<file path="src/rtl/hamming_pkg.sv">
// Shared constants and helpers for the Hamming(15,11) codeword layout.
`default_nettype none

package hamming_pkg;

  localparam int CODE_W = 15;
  localparam int DATA_W = 11;
  localparam int SYN_W  = 4;

  localparam int PAR_IDX_0 = 0;
  localparam int PAR_IDX_1 = 1;
  localparam int PAR_IDX_2 = 3;
  localparam int PAR_IDX_3 = 7;

  localparam int DATA_IDX [DATA_W] = '{2, 4, 5, 6, 8, 9, 10, 11, 12, 13, 14};

  function automatic logic [DATA_W-1:0] extrai_dados(input logic [CODE_W-1:0] codeword);
    logic [DATA_W-1:0] d;
    d = '0;
    for (int j = 0; j < DATA_W; j++) begin
      d[j] = codeword[DATA_IDX[j]];
    end
    return d;
  endfunction

  // Indices whose Hamming position (index+1) has bit k set.
  function automatic logic [CODE_W-1:0] mascara_paridade(input int k);
    logic [CODE_W-1:0] m;
    m = '0;
    for (int i = 0; i < CODE_W; i++) begin
      m[i] = (((i + 1) >> k) % 2) == 1;
    end
    return m;
  endfunction

endpackage

`default_nettype wire

</file>
<file path="src/rtl/sindrome_hamming.sv">
// Combinational Hamming(15,11) syndrome generator.
`default_nettype none

module sindrome_hamming
  import hamming_pkg::*;
(
  input  logic [CODE_W-1:0] codeword,
  output logic [SYN_W-1:0]  sindrome
);

  for (genvar k = 0; k < SYN_W; k++) begin : g_bit
    localparam logic [CODE_W-1:0] MASK = mascara_paridade(k);
    assign sindrome[k] = ^(codeword & MASK);
  end

endmodule

`default_nettype wire

</file>
<file path="src/rtl/corretor_hamming.sv">
// Two-stage Hamming(15,11) single-error corrector with valid/ready flow
// control and a saturating count of corrected words.
`default_nettype none

module corretor_hamming
  import hamming_pkg::*;
#(
  parameter int CNT_W = 16
) (
  input  logic               clk,
  input  logic               rst_n,
  input  logic [CODE_W-1:0]  entrada,
  input  logic               entrada_valida,
  output logic               entrada_pronta,
  output logic [DATA_W-1:0]  saida_dados,
  output logic [SYN_W-1:0]   sindrome,
  output logic               corrigido,
  output logic               saida_valida,
  input  logic               saida_pronta,
  input  logic               limpa_cont,
  output logic [CNT_W-1:0]   cont_erros
);

  logic [SYN_W-1:0]  syn_in;
  logic [SYN_W-1:0]  syn1;
  logic [CODE_W-1:0] cw1;
  logic [CODE_W-1:0] flip;
  logic [CODE_W-1:0] cw_corr;
  logic              v1;
  logic              v2;
  logic              adv2;
  logic              in_hs;
  logic              out_hs;

  sindrome_hamming u_sindrome (
    .codeword (entrada),
    .sindrome (syn_in)
  );

  assign adv2           = !v2 || saida_pronta;
  assign entrada_pronta = !v1 || adv2;
  assign in_hs          = entrada_valida && entrada_pronta;
  assign out_hs         = v2 && saida_pronta;
  assign saida_valida   = v2;

  // A zero syndrome matches no position, so clean words pass unchanged.
  always_comb begin
    flip = '0;
    for (int i = 0; i < CODE_W; i++) begin
      flip[i] = (syn1 == SYN_W'(i + 1));
    end
  end

  assign cw_corr = cw1 ^ flip;

  always_ff @(posedge clk or negedge rst_n) begin
    if (!rst_n) begin
      v1   <= 1'b0;
      cw1  <= '0;
      syn1 <= '0;
    end else if (in_hs) begin
      v1   <= 1'b1;
      cw1  <= entrada;
      syn1 <= syn_in;
    end else if (adv2) begin
      v1   <= 1'b0;
    end
  end

  always_ff @(posedge clk or negedge rst_n) begin
    if (!rst_n) begin
      v2          <= 1'b0;
      saida_dados <= '0;
      sindrome    <= '0;
      corrigido   <= 1'b0;
    end else if (adv2) begin
      v2 <= v1;
      if (v1) begin
        saida_dados <= extrai_dados(cw_corr);
        sindrome    <= syn1;
        corrigido   <= (syn1 != '0);
      end
    end
  end

  always_ff @(posedge clk or negedge rst_n) begin
    if (!rst_n) begin
      cont_erros <= '0;
    end else if (limpa_cont) begin
      cont_erros <= '0;
    end else if (out_hs && corrigido && (cont_erros != {CNT_W{1'b1}})) begin
      cont_erros <= cont_erros + 1'b1;
    end
  end

endmodule

`default_nettype wire

</file>
<file path="config.mk">
export PLATFORM = asap7
export DESIGN_NAME = corretor_hamming
export DESIGN_NICKNAME = d
export VERILOG_FILES = /design/src/rtl/hamming_pkg.sv /design/src/rtl/sindrome_hamming.sv /design/src/rtl/corretor_hamming.sv
export SDC_FILE = /design/constraint.sdc
export NUM_CORES = 1
export LEC_CHECK = 0
export ABC_AREA = 1
export BUFFER_PORTS_ARGS = -buffer_cell BUFx2_ASAP7_75t_R
export CORE_MARGIN = 3
export CORE_UTILIZATION = 44
export CORNER = WC
export CTS_CLUSTER_DIAMETER = 8
export DETAILED_ROUTE_END_ITERATION = 8
export PLACE_DENSITY = 0.66
export SKIP_LAST_GASP = 1
export SYNTH_ARGS = -nofsm -noshare
export SYNTH_HDL_FRONTEND = slang
export SYNTH_HIERARCHICAL = 1
export SYNTH_MINIMUM_KEEP_SIZE = 0
export SYNTH_SLANG_ARGS = --single-unit
</file>
<file path="constraint.sdc">
# times in ps, capacitances in fF
create_clock -name clk -period 470 [get_ports clk]
set_input_delay 23.5 -clock clk [delete_from_list [all_inputs] [get_ports clk]]
set_output_delay 23.5 -clock clk [all_outputs]
set_load 5 [all_outputs]
</file>
<file path="asap7_excerpts/config.mk">
# Excerpt of asap7/config.mk
# A value set with ?= is a default, which the design's own settings replace.
export DONT_USE_CELLS          = *x1p*_ASAP7* *xp*_ASAP7*
export DONT_USE_CELLS          += SDF* ICG*
export PLACE_DENSITY ?= 0.60
export MIN_ROUTING_LAYER       ?= M2
export MIN_CLK_ROUTING_LAYER   ?= M4
export MAX_ROUTING_LAYER       ?= M7
</file>
<file path="asap7_excerpts/tech.lef">
# Excerpt of asap7/lef/asap7_tech_1x_201209.lef
LAYER M2
  TYPE ROUTING ;
  DIRECTION HORIZONTAL ;
  WIDTH 0.018 ;
  PITCH 0.045 0.036 ;
END M2
LAYER M3
  TYPE ROUTING ;
  DIRECTION VERTICAL ;
  PITCH 0.036 ;
  WIDTH 0.018 ;
END M3
LAYER M4
  TYPE ROUTING ;
  DIRECTION HORIZONTAL ;
  PITCH 0.048 ;
  WIDTH 0.024 ;
END M4
LAYER M5
  TYPE ROUTING ;
  DIRECTION VERTICAL ;
  PITCH 0.048 ;
  WIDTH 0.024 ;
END M5
LAYER M6
  TYPE ROUTING ;
  DIRECTION HORIZONTAL ;
  PITCH 0.064 ;
  WIDTH 0.032 ;
END M6
LAYER M7
  TYPE ROUTING ;
  DIRECTION VERTICAL ;
  PITCH 0.064 ;
  WIDTH 0.032 ;
  TYPE ROUTING ;
  DIRECTION VERTICAL ;
END M7
# Excerpt of asap7/lef/asap7sc7p5t_28_R_1x_220121a.lef
SITE asap7sc7p5t
  CLASS CORE ;
  SIZE 0.054 BY 0.270 ;
END asap7sc7p5t
</file>
<file path="asap7_excerpts/setRC.tcl">
# Excerpt of asap7/setRC.tcl
# Resistance in kohm and capacitance in fF, per um of wire. Final timing uses extracted values instead.
set_layer_rc -layer M2 -resistance 4.62311E-02 -capacitance 1.84542E-01
set_layer_rc -layer M3 -resistance 3.63251E-02 -capacitance 1.53955E-01
set_layer_rc -layer M4 -resistance 2.03083E-02 -capacitance 1.89434E-01
set_layer_rc -layer M5 -resistance 1.93005E-02 -capacitance 1.71593E-01
set_layer_rc -layer M6 -resistance 1.18619E-02 -capacitance 1.76146E-01
set_layer_rc -layer M7 -resistance 1.25311E-02 -capacitance 1.47030E-01
set_wire_rc -signal -resistance 3.23151E-02 -capacitance 1.73323E-01
set_wire_rc -clock -resistance 5.13971E-02 -capacitance 1.44549E-01
</file>
<file path="asap7_excerpts/cells.lib">
/* An excerpt, not the whole library; the values are those that the flow read. Cells: for some kinds
   of gate, the type with the most total area after synthesis (run 1). It also covers part of the
   worst setup path after layout (run 1). Delay tables are given for some arcs of that path. Units
   and nominal conditions, the same in each file, are given once. Everything else is left out. */
/* asap7/lib/NLDM/asap7sc7p5t_AO_RVT_SS_nldm_211120.lib.gz */
library (asap7sc7p5t_AO_RVT_SS_nldm_211120) {
  delay_model : table_lookup;
  capacitive_load_unit (1,ff);
  leakage_power_unit : "1pW";
  time_unit : "1ps";
  voltage_unit : "1V";
  nom_temperature : 100;
  nom_voltage : 0.63;
  operating_conditions (PVT_0P63V_100C) {
    process : 1;
    temperature : 100;
    voltage : 0.63;
  }
  lu_table_template (delay_template_7x7_x1) {
    variable_1 : input_net_transition;
    variable_2 : total_output_net_capacitance;
  }
  cell (AOI21x1_ASAP7_75t_R) {
    area : 0.11664;
    pin (Y) {
      direction : output;
      function : "(!A1 * !B) + (!A2 * !B)";
      max_capacitance : 23.04;
      timing () {
        related_pin : "A1";
        timing_sense : negative_unate;
        timing_type : combinational;
        cell_rise (delay_template_7x7_x1) {
          index_1 ("5, 10, 20, 40, 80, 160, 320");
          index_2 ("0.36, 0.72, 1.44, 2.88, 5.76, 11.52, 23.04");
          values ( \
            "12.0445, 14.5027, 19.2358, 28.4941, 46.7844, 83.2488, 156.093", \
            "13.2334, 15.7095, 20.5111, 29.8034, 48.1686, 84.6802, 157.545", \
            "15.4834, 18.0804, 22.9073, 32.2839, 50.7573, 87.3244, 160.186", \
            "18.338, 21.5428, 27.2015, 37.0366, 55.6323, 92.2663, 165.26", \
            "22.2582, 26.2221, 33.3225, 45.2268, 65.6688, 102.351, 175.213", \
            "27.0795, 32.3916, 41.392, 56.5063, 81.243, 122.279, 195.439", \
            "33.5849, 40.2557, 51.9397, 71.538, 102.862, 152.812, 235.795" \
          );
        }
      }
    }
    pin (A1) {
      direction : input;
      capacitance : 1.02945;
    }
    pin (A2) {
      direction : input;
      capacitance : 0.885352;
    }
    pin (B) {
      direction : input;
      capacitance : 1.06635;
    }
  }
}
/* asap7/lib/NLDM/asap7sc7p5t_SEQ_RVT_SS_nldm_220123.lib */
library (asap7sc7p5t_SEQ_RVT_SS_nldm_220123) {
  cell (DFFASRHQNx1_ASAP7_75t_R) {
    area : 0.37908;
    leakage_power () {
      value : 4004.39;
    }
    pin (QN) {
      direction : output;
      function : "IQN";
      max_capacitance : 46.08;
    }
    pin (CLK) {
      direction : input;
      capacitance : 0.433982;
    }
    pin (D) {
      direction : input;
      capacitance : 0.527811;
    }
    pin (RESETN) {
      direction : input;
      capacitance : 0.704025;
    }
    pin (SETN) {
      direction : input;
      capacitance : 1.02641;
    }
    ff (IQN,IQNN) {
      clear : "!SETN";
      clocked_on : "CLK";
      next_state : "!D";
      preset : "!RESETN";
    }
  }
}
/* asap7/lib/NLDM/asap7sc7p5t_SIMPLE_RVT_SS_nldm_211120.lib.gz */
library (asap7sc7p5t_SIMPLE_RVT_SS_nldm_211120) {
  lu_table_template (delay_template_7x7_x1) {
    variable_1 : input_net_transition;
    variable_2 : total_output_net_capacitance;
  }
  cell (NAND2x1_ASAP7_75t_R) {
    area : 0.08748;
    leakage_power () {
      value : 1019.9;
    }
    pin (Y) {
      direction : output;
      function : "(!A) + (!B)";
      max_capacitance : 46.08;
    }
    pin (A) {
      direction : input;
      capacitance : 0.924899;
    }
    pin (B) {
      direction : input;
      capacitance : 0.924444;
    }
  }
  cell (NOR2x1_ASAP7_75t_R) {
    area : 0.08748;
    leakage_power () {
      value : 1352.53;
    }
    pin (Y) {
      direction : output;
      function : "(!A * !B)";
      max_capacitance : 46.08;
      timing () {
        related_pin : "A";
        timing_sense : negative_unate;
        timing_type : combinational;
        cell_rise (delay_template_7x7_x1) {
          index_1 ("5, 10, 20, 40, 80, 160, 320");
          index_2 ("0.72, 1.44, 2.88, 5.76, 11.52, 23.04, 46.08");
          values ( \
            "13.9447, 18.5948, 27.7935, 46.1048, 82.6606, 155.765, 301.882", \
            "15.5768, 20.2614, 29.4979, 47.8339, 84.4189, 157.523, 303.64", \
            "18.4022, 23.1218, 32.4145, 50.7577, 87.365, 160.451, 306.575", \
            "22.2957, 27.9085, 37.6717, 56.067, 92.5607, 165.852, 312.005", \
            "26.8562, 33.9783, 45.6601, 66.0198, 102.768, 176.001, 321.897", \
            "31.4828, 40.9986, 56.349, 81.5461, 122.905, 196.282, 341.894", \
            "34.6355, 47.5962, 68.7047, 101.421, 152.659, 235.855, 382.04" \
          );
        }
      }
    }
    pin (A) {
      direction : input;
      capacitance : 0.940205;
    }
    pin (B) {
      direction : input;
      capacitance : 0.955654;
    }
  }
  cell (XOR2x2_ASAP7_75t_R) {
    area : 0.16038;
    leakage_power () {
      value : 3291.53;
    }
    pin (Y) {
      direction : output;
      function : "(A * !B) + (!A * B)";
      max_capacitance : 92.16;
    }
    pin (A) {
      direction : input;
      capacitance : 0.847255;
    }
    pin (B) {
      direction : input;
      capacitance : 0.901156;
    }
  }
}
</file>
# ---- Cells and area after synthesis (run 1), for the excerpt's cell types
# lib_cell n total_area_um2
set synth_cell_usage {}
lappend synth_cell_usage {DFFASRHQNx1 49 18.575}
lappend synth_cell_usage {NAND2x1 58 5.074}
lappend synth_cell_usage {XOR2x2 28 4.491}
lappend synth_cell_usage {NOR2x1 49 4.287}
lappend synth_cell_usage {AOI21x1 14 1.633}
lappend synth_cell_usage {{other types (21)} 148 12.568}
lappend synth_cell_usage {{all cells} 346 46.627}

# ---- Slew, load and delay along the final worst setup path (run 1)
# With extracted wires. A load is pins plus wire; the timer also models wire resistance, so a delay can differ from the table's value at that load.
dict set report layout_launch {
  path_type {register to register}
  launch_clk_at_ps 87.4
}
# lib_cell arc edges wire_delay_in_ps input_transition_ps output_load_fF cell_delay_ps out_arrival_ps
set layout_arcs {}
lappend layout_arcs {DFFASRHQNx1 {CLK to QN} {rise to rise} 0.0 70.5 3.90 125.6 213.1}
lappend layout_arcs {NOR2x2 {B to Y} {rise to fall} 0.3 78.0 5.83 45.9 259.3}
lappend layout_arcs {NAND2x2 {A to Y} {fall to rise} 0.7 48.4 5.04 42.3 302.2}
lappend layout_arcs {NOR2x2 {A to Y} {rise to fall} 0.2 52.3 6.93 42.7 345.2}
lappend layout_arcs {AOI21x1 {A1 to Y} {fall to rise} 0.4 49.6 2.66 37.3 382.9}
lappend layout_arcs {BUFx3 {A to Y} {rise to rise} 0.1 51.2 11.38 58.7 441.7}
lappend layout_arcs {NOR3x1 {A to Y} {rise to fall} 0.4 62.9 1.05 30.1 472.2}
lappend layout_arcs {NOR2x1 {A to Y} {fall to rise} 0.1 41.4 0.69 22.2 494.5}
dict set report layout_capture {
  arrival_ps 494.6
  t_required_ps 532.7
  path_slack_ps 38.1
}

==> results.md, run 1 <==
- Max Fanout on Critical Path: 10
- Vias per inst: 5.57
- Gpl congestion: 0.564
- Overall global routing resource usage: 4.28%
- Number of global-route vias before repair: 2,983
- Post-DP HPWL: ~740 um
- Die Wd: ~16 um
- Core Box Area: between 100 and 150 sq um
- Clock Sinks: 49
- DP Cell Count: roughly 520
- Global-route wire length before repair: 1480 um
- # DRC: 0
- Max-slew headroom: roughly two fifths
- Top cell by count, worst path: NOR2x2
- Drt wl/cell: between 1.5 and 2 um
- CP max-delay cell: DFFASRHQNx1
- Share of cells above drive strength 1: 33.3%
- Worst Skew: ~11 ps
- Worst Max-Slew Pin Slew: approximately 190 ps
- Worst-Skew Late Latency: just under 90 ps
- Seq/Total Area, Yosys: 39.8%
- Cell Chain, Critical Path: NOR2x2 > NAND2x2 > NOR2x2 > AOI21x1 > BUFx3 > NOR3x1 > NOR2x1
- Grt total ovfl: 0
- Final ANT Viol Nets: 0
- CTS tree: done
- CTS clock-pin slew for the worst setup and hold paths: around 73 ps
- Critical Path Sink Type: register
- DIE AREA: 265 sq um
- Worst Hold Class: primary input to asynchronous set/reset pin
- Synthesized area: 46.6 sq um
- Slew Limit Fails: 0
- Starting Density: 45.5%
- FILL cells: between 600 and 700
- Fin cells: about 560
- Area grow syn2layout: 23.7%
- Die Span Y: around 16 um
- 1st-pass router iterations: 3
- Root buffer cell: BUFx2
- CP bufs+invs: 1
- Warnings, synthesis: 33
- Vias: approximately 3,100
- Unrepaired setup endpoints after global routing: false
- Final setup vio count: 0
- Critical path arrival: around 500 ps
- Slowest stage delay, CP: 126 ps
- Final #Nets: approximately 510
- Achievable Freq: 2320 MHz
- Worst vdd ir: 2090 uV
- Status: finished clean
- Seq cells post-synth: between 40 and 50
- Port bufs: between 50 and 60
- Crit start category: register
- Critical path origin: cont_erros[1]$_DFFE_PN0P_
- Mapped Cells: 346
- Ant diodes: 0
- Fin. Hold Viols: 0
- Cell Pwr Density: 4930 nW/um^2
- Iter 0 DRT Violations: 38
- CP required: between 500 and 600 ps
- Clock Path Buffers: 2
- Post-Route WL: 926 um
- Site Rows: 37
- Max-cap violations: 0
- Crit Path Class: register to register
- H-tree levels: 2
- Beginning of the worst register-to-register path: cont_erros[1]$_DFFE_PN0P_
- CP delay by family, top: simple AND/OR/NAND/NOR gates
- Lkg Pwr: around 530 nW
- Num CTS Buffers: 5
- IO Pins: 54
- Largest net degree at the start of global routing: 30
- Cts repair resizes: 0
- TNS Setup: 0 ps
- Period utilization: between 90% and 100%
- Synth cell types: 26
- Final min period: around 430 ps
- Avg Inst Size Synth: 0.135 sq um
## cell type report
| class | count | area (sq um) | area share (%) |
|---|---|---|---|
| Clock buffer | 5 | 0.365 | 0.632 |
| Clock inverter | 3 | 0.262 | 0.455 |
| Inverter | 53 | 2.38 | 4.12 |
| Multi-Input combinational cell | 235 | 24.9 | 43.2 |
| Sequential cell | 49 | 18.6 | 32.2 |
| Tap cell | 74 | 2.16 | 3.74 |
| Tie cell | 49 | 2.14 | 3.72 |
| Timing Repair Buffer | 93 | 6.87 | 11.9 |
## sequential cells by signal (all words and copies together), names as in the netlist
signal        flops
saida_valida      1
saida_dados      11
sindrome          4
v1                1
cont_erros       16
cw1              11
syn1              4
corrigido         1
## worst paths after layout
kind	endpoint	slack, ps	cells past startpoint
setup / recovery	cont_erros[15]$_DFFE_PN0P_	38	7
hold / removal	cw1[14]$_DFFE_PN0P_	3	4
setup reg to reg	cont_erros[15]$_DFFE_PN0P_	38	7
hold reg to reg	saida_dados[5]$_DFFE_PN0P_	79	1
max in group asynchronous	saida_dados[1]$_DFFE_PN0P_	378	4
min in group clk	cont_erros[1]$_DFFE_PN0P_	9	4
## through the flow
stage	utilization (%)	total power [mW]	cell area (sq um)	worst slack [ps]	hold WS, ps
after detailed placement	53.2	0.240	54.6	47.0	50.8
after CTS	56.1	0.287	57.5	34.8	3.96
final	56.3	0.284	57.7	38.1	2.76
after floorplan	-	0.212	48.7	67.9	-4.75
after global routing	56.3	0.297	57.7	12.8	0.211
after global placement	53.2	0.239	54.6	56.5	50.6
## what timing repair did
| action | 4_1_cts | 5_1_grt |
|---|---|---|
| hold endpoints to repair | 50 | 2 |
| setup buffers | 0 | 0 |
| hold buffers | 32 | 2 |
## synthesized netlist by cell type
master,n,area (sq um)
NAND2x1,58,5.07
DFFASRHQNx1,49,18.6
INVx1,49,2.14
NOR2x1,49,4.29
XOR2x2,28,4.49
AO21x1,25,2.19
AOI21x1,14,1.63
OAI21x1,11,1.28
OA21x2,10,1.02
AND3x1,8,0.700
OR3x1,7,0.612
BUFx2,6,0.437
NOR2x2,6,0.875
XNOR2x2,6,0.962
AND2x2,4,0.350
INVx2,4,0.233
NAND2x2,2,0.292
NAND3x1,2,0.321
AO31x2,1,0.233
AOI211x1,1,0.175
BUFx4f,1,0.117
BUFx6f,1,0.146
NOR3x1,1,0.160
OR4x1,1,0.102
TIEHIx1,1,0.0437
XOR2x1,1,0.175
## worst min-delay path, delay by kind of cell
| family | cells | cell delay, ps |
|---|---|---|
| buf+inv | 4 | 128 |
## layout by cell type, fill, tap and decap left out
cell type / synthesis / layout
AND2x2: 4 / 4
AND3x1: 8 / 8
AO21x1: 25 / 25
AO31x2: 1 / 1
AOI211x1: 1 / 1
AOI21x1: 14 / 14
BUFx2: 6 / 94
BUFx3: 0 / 3
BUFx5: 0 / 1
DFFASRHQNx1: 49 / 49
INVx1: 49 / 49
INVx2: 4 / 4
INVx3: 0 / 1
INVx4: 0 / 1
INVx5: 0 / 1
NAND2x1: 58 / 58
NAND2x2: 2 / 2
NAND3x1: 2 / 2
NOR2x1: 49 / 49
NOR2x2: 6 / 6
NOR3x1: 1 / 1
OA21x2: 10 / 10
OAI21x1: 11 / 11
OR3x1: 7 / 7
OR4x1: 1 / 1
TIEHIx1: 1 / 49
XNOR2x2: 6 / 6
XOR2x1: 1 / 1
XOR2x2: 28 / 28
## routing by layer
metal	up-vias	share of wire [%]	wire length, um	track usage, %
M1	1288	-	-	-
M2	1655	40	373	9.53
M3	138	44	407	7.75
M4	41	8.1	75	1.49
M5	0	7.5	69	2.25
M6	0	0	0	0
M7	-	0	0	0
## kinds of logic (layout without fill, tap and decap cells)
| family | count (synthesis) | count (layout) | share of synthesized area [%] |
|---|---|---|---|
| AOI/OAI and AO/OA | 62 | 62 | 14.0 |
| xor gates and xnor gates | 35 | 35 | 12.1 |
| buffers and inverters | 61 | 154 | 6.60 |
| DFF | 49 | 49 | 39.8 |
| other | 1 | 49 | 0.0938 |
| and+or+nand+nor | 138 | 138 | 27.4 |
## power breakdown
group,switching (mW),internal (mW)
Clock,0.0326,0.0117
Sequential,0.0135,0.0982
Combinational,0.0738,0.0538
Power figures use the tool's default switching activity.
==> run 2: changes to the inputs <==
- CORE_ASPECT_RATIO: default -> 1.4
==> run 2 against run 1 <==
  * Worst hold slack better by 2.2 ps
  * Clock power is 12% higher
  * Clock skew is 4.7 ps lower
  * Non-clock buffer count is 5 lower
  * Design area is 0.38% higher
  * Sequential share of layout area is 0.12 points lower
  * First-iteration DRC count is 13% lower
  * Worst setup slack worse by 0.61 ps
  * Core utilization is 0.13 points higher
  * Highest routed layer unchanged
  * Combinational power hardly changed
  * Critical endpoint is now cont_erros[1]$_DFFE_PN0P_
  * Clock-buffer cell count is 1 higher
  * Final cell count is 1.6% higher
==> results.md, run 2 (same netlist as run 1, synthesis figures left out) <==
- Worst-Skew Late Latency: 85 ps (-3 ps)
- WHS: 4.97 ps (+2.22 ps)
- DR WL M3: 503 um (+24%)
- Iter 0 DRT Violations: 33 (-13%)
- Slew Limit Fails: 0 (unchanged)
- Port bufs: 53 (unchanged)
- Worst Max-Slew Pin Slew: 222 ps (+31.8 ps)
- Crit Path Class: register to register
- Largest net degree at the start of global routing: 35 (+17%)
- Most frequent cells in the layout: BUFx2 (86), NAND2x1 (58)
- Vias: 3,082 (-1.3%)
- Routed M2 length: 303 um (-19%)
- Net switching power figure: 0.120 mW (about the same)
- Sw Ratio: 41.2% (-0.98 points)
- Fin. Hold Viols: 0 (unchanged)
- CP required: 526 ps (-7 ps)
- Max FFs per register: 16 (unchanged)
- Worst Hold Class: primary input to register
- Top Layer Used: M5
- Final min period: 432 ps (+0.612 ps)
- Placement Cell Area: 55.2 sq um (+1.1%)
- Core Box Area: 103 sq um (+0.14%)
- Global-route wire length before repair: 1500 um (+1.5%)
- IO Pins: 54 (unchanged)
- Critical path arrival: 488 ps (-7 ps)
- Clk pwr share: 17.1% (+1.5 points)
- Ant diodes: 0 (unchanged)
- Status: finished clean
- Final setup vio count: 0 (unchanged)
- Most common cell after layout, fill and taps aside: BUFx2
- Grt total ovfl: 0 (unchanged)
- # DRC: 0 (unchanged)
- Final worst setup slack: 37.5 ps (-0.612 ps)
- Area grow syn2layout: 24.2%
- Vias per inst: 5.41 (-2.8%)
- Gate power share: 44.3% (-0.8 points)
- Crit start category: register
- Gpl congestion: 0.534 (-5.2%)
- 1st-pass router iterations: 4 (+1)
- Share of cells above drive strength 1: 32.6% (-0.69 points)
- Overall global routing resource usage: 4.40% (+0.12 points)
- Post-Route WL: 924 um (-0.22%)
- DIE AREA: 267 sq um (+0.66%)
- Final Cell Area: 57.9 sq um (+0.38%)
- Period utilization: 92.0% (+0.13 points)
- Final ANT Viol Nets: 0 (unchanged)
- Top Registers: cont_erros x16, cw1 x11, saida_dados x11
- Pre-CTS WS: 39.0 ps (-7.99 ps)
- Max Fanout on Critical Path: 10 (unchanged)
- Critical Path Sink Type: register
- Site Rows: 44 (+19%)
- Clock Path Buffers: 2 (unchanged)
- Root buffer cell: BUFx4
- Die Wd: 14.7 um (-9.8%)
- Final #Nets: 501 (-0.99%)
- Finished Core Util: 56.4% (+0.13 points)
- M4 WL: 73 um (-2.7%)
- H-tree levels: 2 (unchanged)
- Starting Density: 45.4% (-0.065 points)
- Max-cap violations: 0 (unchanged)
- CTS hold repair buffers: 27 (-16%)
- Max-slew headroom: 30.5% (-9.9 points)
- Register bank with the most flops: cont_erros
- Unrepaired setup endpoints after global routing: false
- Cts repair resizes: 0 (unchanged)
- Internal cell power: 0.170 mW (+4.1%)
- Worst vdd ir: 1430 uV (-32%)
- Lkg Pwr: 528 nW (+0.25%)
- Achievable Freq: 2310 MHz (-0.14%)
- Cell Pwr Density: 5020 nW/um^2 (+2.0%)
- Number of global-route vias before repair: 3,119 (+4.6%)
- CTS clock-pin slew for the worst setup and hold paths: 40 ps (-33 ps)
- Post-CTS Setup Inserts: 0 (unchanged)
- Drt wl/cell: 1.62 um (-1.8%)
- Num CTS Buffers: 5 (unchanged)
- Post-DP HPWL: 781 um (+6.1%)
- Clock Sinks: 49 (unchanged)
- Sequential Power Share: 38.6% (-0.8 points)
- CTS tree: done
- Die Span Y: 18.2 um (+12%)
- Worst Skew: 6.41 ps (-4.68 ps)
- TNS Setup: 0 ps (unchanged)
==> run 2: per-layer routing <==
metal,track usage (%),vias up
M3,10.1,100
M7,0,-
M4,1.67,29
M5,1.64,0
M2,7.74,1675
M1,-,1278
M6,0,0
==> run 2: path summary, 6_finish.rpt <==
kind / to / cells after the start / startpoint / slack [ps]
setup / recovery: cont_erros[1]$_DFFE_PN0P_ / 7 / cont_erros[1]$_DFFE_PN0P_ / 38
hold / removal: v1$_DFFE_PN0P_ / 3 / entrada_valida / 5
setup reg to reg: cont_erros[1]$_DFFE_PN0P_ / 7 / cont_erros[1]$_DFFE_PN0P_ / 38
hold reg to reg: saida_dados[5]$_DFFE_PN0P_ / 1 / saida_dados[5]$_DFFE_PN0P_ / 82
max in group asynchronous: cont_erros[2]$_DFFE_PN0P_ / 4 / rst_n / 303
min in group asynchronous: saida_dados[3]$_DFFE_PN0P_ / 3 / rst_n / 17
==> run 2: per-stage QoR <==
step / power (mW) / cells
after floorplan: 0.212 / 394
after global placement: 0.241 / 535
after detailed placement: 0.242 / 535
after CTS: 0.294 / 570
after global routing: 0.303 / 570
final: 0.291 / 570
==> run 2: power groups by stage <==
stage	logic (mW)	clock network, mW	registers [mW]
3_3_place_gp	0.126	0	0.114
5_1_grt	0.136	0.0536	0.113
4_1_cts	0.131	0.0507	0.112
3_5_place_dp	0.127	0	0.115
6_report	0.129	0.0497	0.112
2_1_floorplan	0.0997	0	0.113
==> run 2: layout make-up <==
| cell class | instances | area [sq um] |
|---|---|---|
| tie | 49 | 2.14 |
| fill | 630 | 44.7 |
| timing repair buffer | 88 | 6.55 |
| multi-input combinational | 235 | 24.9 |
| tap | 88 | 2.57 |
| sequential | 49 | 18.6 |
| clock inverter | 2 | 0.175 |
| inverter | 53 | 2.38 |
| clock buffer | 6 | 0.583 |
==> run 2: critical path, cell delays in order, from the launching register on <==
cell         delay (ps)
DFFASRHQNx1         126
NOR2x2               46
NAND2x2              32
NOR2x2               31
AOI21x1              45
NOR2x2               63
INVx2                34
OAI21x1              24
==> run 3: changes to the inputs <==
- CTS_BUF_LIST: default -> BUFx4_ASAP7_75t_R
- SKIP_CTS_REPAIR_TIMING: default -> 1
==> run 3 against run 2 <==
  * First-iteration DRC count decreased by 12%
  * Sequential share of layout area barely moved
  * Worst setup slack lost 0.073 ps
  * Sequential power barely moved
  * Clock-buffer cell count did not move
  * Maximum frequency is essentially flat
  * Core utilization about the same
  * Via count decreased by 0.29%
  * Critical path type unchanged
  * Largest power group unchanged
==> results.md, run 3 (same netlist as run 1, synthesis figures left out) <==
- Iter 0 DRT Violations: 29 (-12%)
- Vias per inst: 5.39 (-0.29%)
- Achievable Freq: 2310 MHz (about the same)
- Max-cap violations: 0 (unchanged)
- Root buffer cell: BUFx4
- Fin. Hold Viols: 0 (unchanged)
- Worst Skew: 6.24 ps (-0.172 ps)
- Hold Startpoint: entrada_valida
- Beginning of the worst register-to-register path: cont_erros[1]$_DFFE_PN0P_
- Max-slew headroom: 32.6% (+2.0 points)
- Clock Path Buffers: 2 (unchanged)
- # DRC: 0 (unchanged)
- Lkg Pwr: 529 nW (+0.13%)
- Worst Max-Slew Pin Slew: 216 ps (-6.45 ps)
- DP Cell Count: 535 (unchanged)
- CP max-delay cell: DFFASRHQNx1
- Pre-CTS WS: 39.0 ps (unchanged)
- Critical path origin: cont_erros[1]$_DFFE_PN0P_
- Tot Pwr: 0.292 mW (+0.38%)
- Register bank with the most flops: cont_erros
- Top cell by count, worst path: NOR2x2
- Core Box Area: 103 sq um (unchanged)
- Worst-Skew Late Latency: 84 ps (about the same)
- Starting Density: 45.4% (unchanged)
- Fin cells: 570 (unchanged)
- Largest net degree at the start of global routing: 35 (unchanged)
- Period utilization: 92.0% (about the same)
- DIE AREA: 267 sq um (unchanged)
- Die Wd: 14.7 um (unchanged)
- Top Registers: cont_erros x16, cw1 x11, saida_dados x11
- Final min period: 433 ps (+0.0726 ps)
- Area of the multi-input gates: 24.9 sq um (unchanged)
- Vias: 3,073 (-0.29%)
- Worst Hold Class: primary input to register
- CTS clock-pin slew for the worst setup and hold paths: 40 ps (about the same)
- Final worst setup slack: 37.5 ps (-0.0726 ps)
- Post-Route WL: 926 um (+0.22%)
- Slew Limit Fails: 0 (unchanged)
- Num CTS Buffers: 5 (unchanged)
- Critical Path Sink Type: register
- H-tree levels: 2 (unchanged)
- Max FFs per register: 16 (unchanged)
- CTS tree: done
- Crit Path Class: register to register
- Site Rows: 44 (unchanged)
- Max Fanout on Critical Path: 10 (unchanged)
- Slowest stage delay, CP: 126 ps (about the same)
- Most common cell after layout, fill and taps aside: BUFx2
- Critical path arrival: 488 ps (about the same)
- Clock Sinks: 49 (unchanged)
- Final ANT Viol Nets: 0 (unchanged)
- FF+latch area: 18.6 sq um (unchanged)
- Cell Chain, Critical Path: NOR2x2 > NAND2x2 > NOR2x2 > AOI21x1 > NOR2x2 > INVx2 > OAI21x1
- Status: finished clean
- Global-route wire length before repair: 1460 um (-2.7%)
- Final #Nets: 501 (unchanged)
- FILL cells: 630 (unchanged)
- Number of global-route vias before repair: 2,986 (-4.3%)
- Most frequent cells in the layout: BUFx2 (85), NAND2x1 (58)
- Final setup vio count: 0 (unchanged)
- Area grow syn2layout: 24.2% (about the same)
- Overall global routing resource usage: 4.30% (-0.10 points)
- Share of cells above drive strength 1: 32.6% (unchanged)
- TNS Setup: 0 ps (unchanged)
- WHS: 5.32 ps (+0.341 ps)
- Unrepaired setup endpoints after global routing: false
- Worst vdd ir: 1590 uV (+11%)
- IO Pins: 54 (unchanged)
- CP delay by family, top: simple AND/OR/NAND/NOR gates
- Grt total ovfl: 0 (unchanged)
- Drt wl/cell: 1.62 um (+0.22%)
- Post-DP HPWL: 781 um (unchanged)
- Gpl congestion: 0.534 (unchanged)
- Ant diodes: 0 (unchanged)
- Crit start category: register
- CP bufs+invs: 1 (unchanged)
- Cell Pwr Density: 5040 nW/um^2 (+0.33%)
- Die Span Y: 18.2 um (unchanged)
- Port bufs: 53 (unchanged)
- CP required: 525 ps (about the same)
- 1st-pass router iterations: 3 (-1)
## run 3: cell count changes in the layout (fill, tap and decap cells not counted)
cell,before,now
BUFx2,86,85
BUFx4,5,6
## run 3: final timing paths
| check | slack (ps) | end | cells past startpoint |
|---|---|---|---|
| setup / recovery | 37 | cont_erros[1]$_DFFE_PN0P_ | 7 |
| hold / removal | 5 | v1$_DFFE_PN0P_ | 3 |
| setup reg to reg | 37 | cont_erros[1]$_DFFE_PN0P_ | 7 |
| hold reg to reg | 82 | saida_dados[5]$_DFFE_PN0P_ | 1 |
| max in group asynchronous | 306 | cont_erros[2]$_DFFE_PN0P_ | 4 |
| min in group asynchronous | 14 | saida_dados[1]$_DFFE_PN0P_ | 3 |
## run 3: final cells by class
type	count	share of cell area, %
clock buffer	6	1.06
sequential	49	32.1
tie	49	3.70
timing repair buffer	88	11.3
inverter	53	4.10
multi-input combinational	235	43.0
clock inverter	2	0.302
tap	88	4.43
## run 3: metrics by stage
stage / util, % / area [sq um]
2_1_floorplan: - / 48.7
3_3_place_gp: 53.8 / 55.2
3_5_place_dp: 53.8 / 55.2
4_1_cts: 54.5 / 56.0
5_1_grt: 56.4 / 57.9
6_report: 56.4 / 57.9
## run 3: power by group
part,internal (mW),leakage [nW],switching (mW)
Sequential,0.0983,111,0.0139
Clock,0.0198,12.7,0.0311
Combinational,0.0536,405,0.0747
## run 3: tightest hold or removal path, stage by stage
cell and delay, ps:
BUFx2 23, BUFx2 37, AO21x1 31
## run 3: routing by layer
layer | wire [um] | GRT usage [%] | up-vias | share of wire, %
M1 | - | - | 1278 | -
M2 | 300 | 7.54 | 1673 | 32
M3 | 503 | 9.73 | 93 | 54
M4 | 76 | 1.73 | 29 | 8.2
M5 | 45 | 1.73 | 0 | 4.9
M6 | 0 | 0 | 0 | 0
M7 | 0 | 0 | - | 0
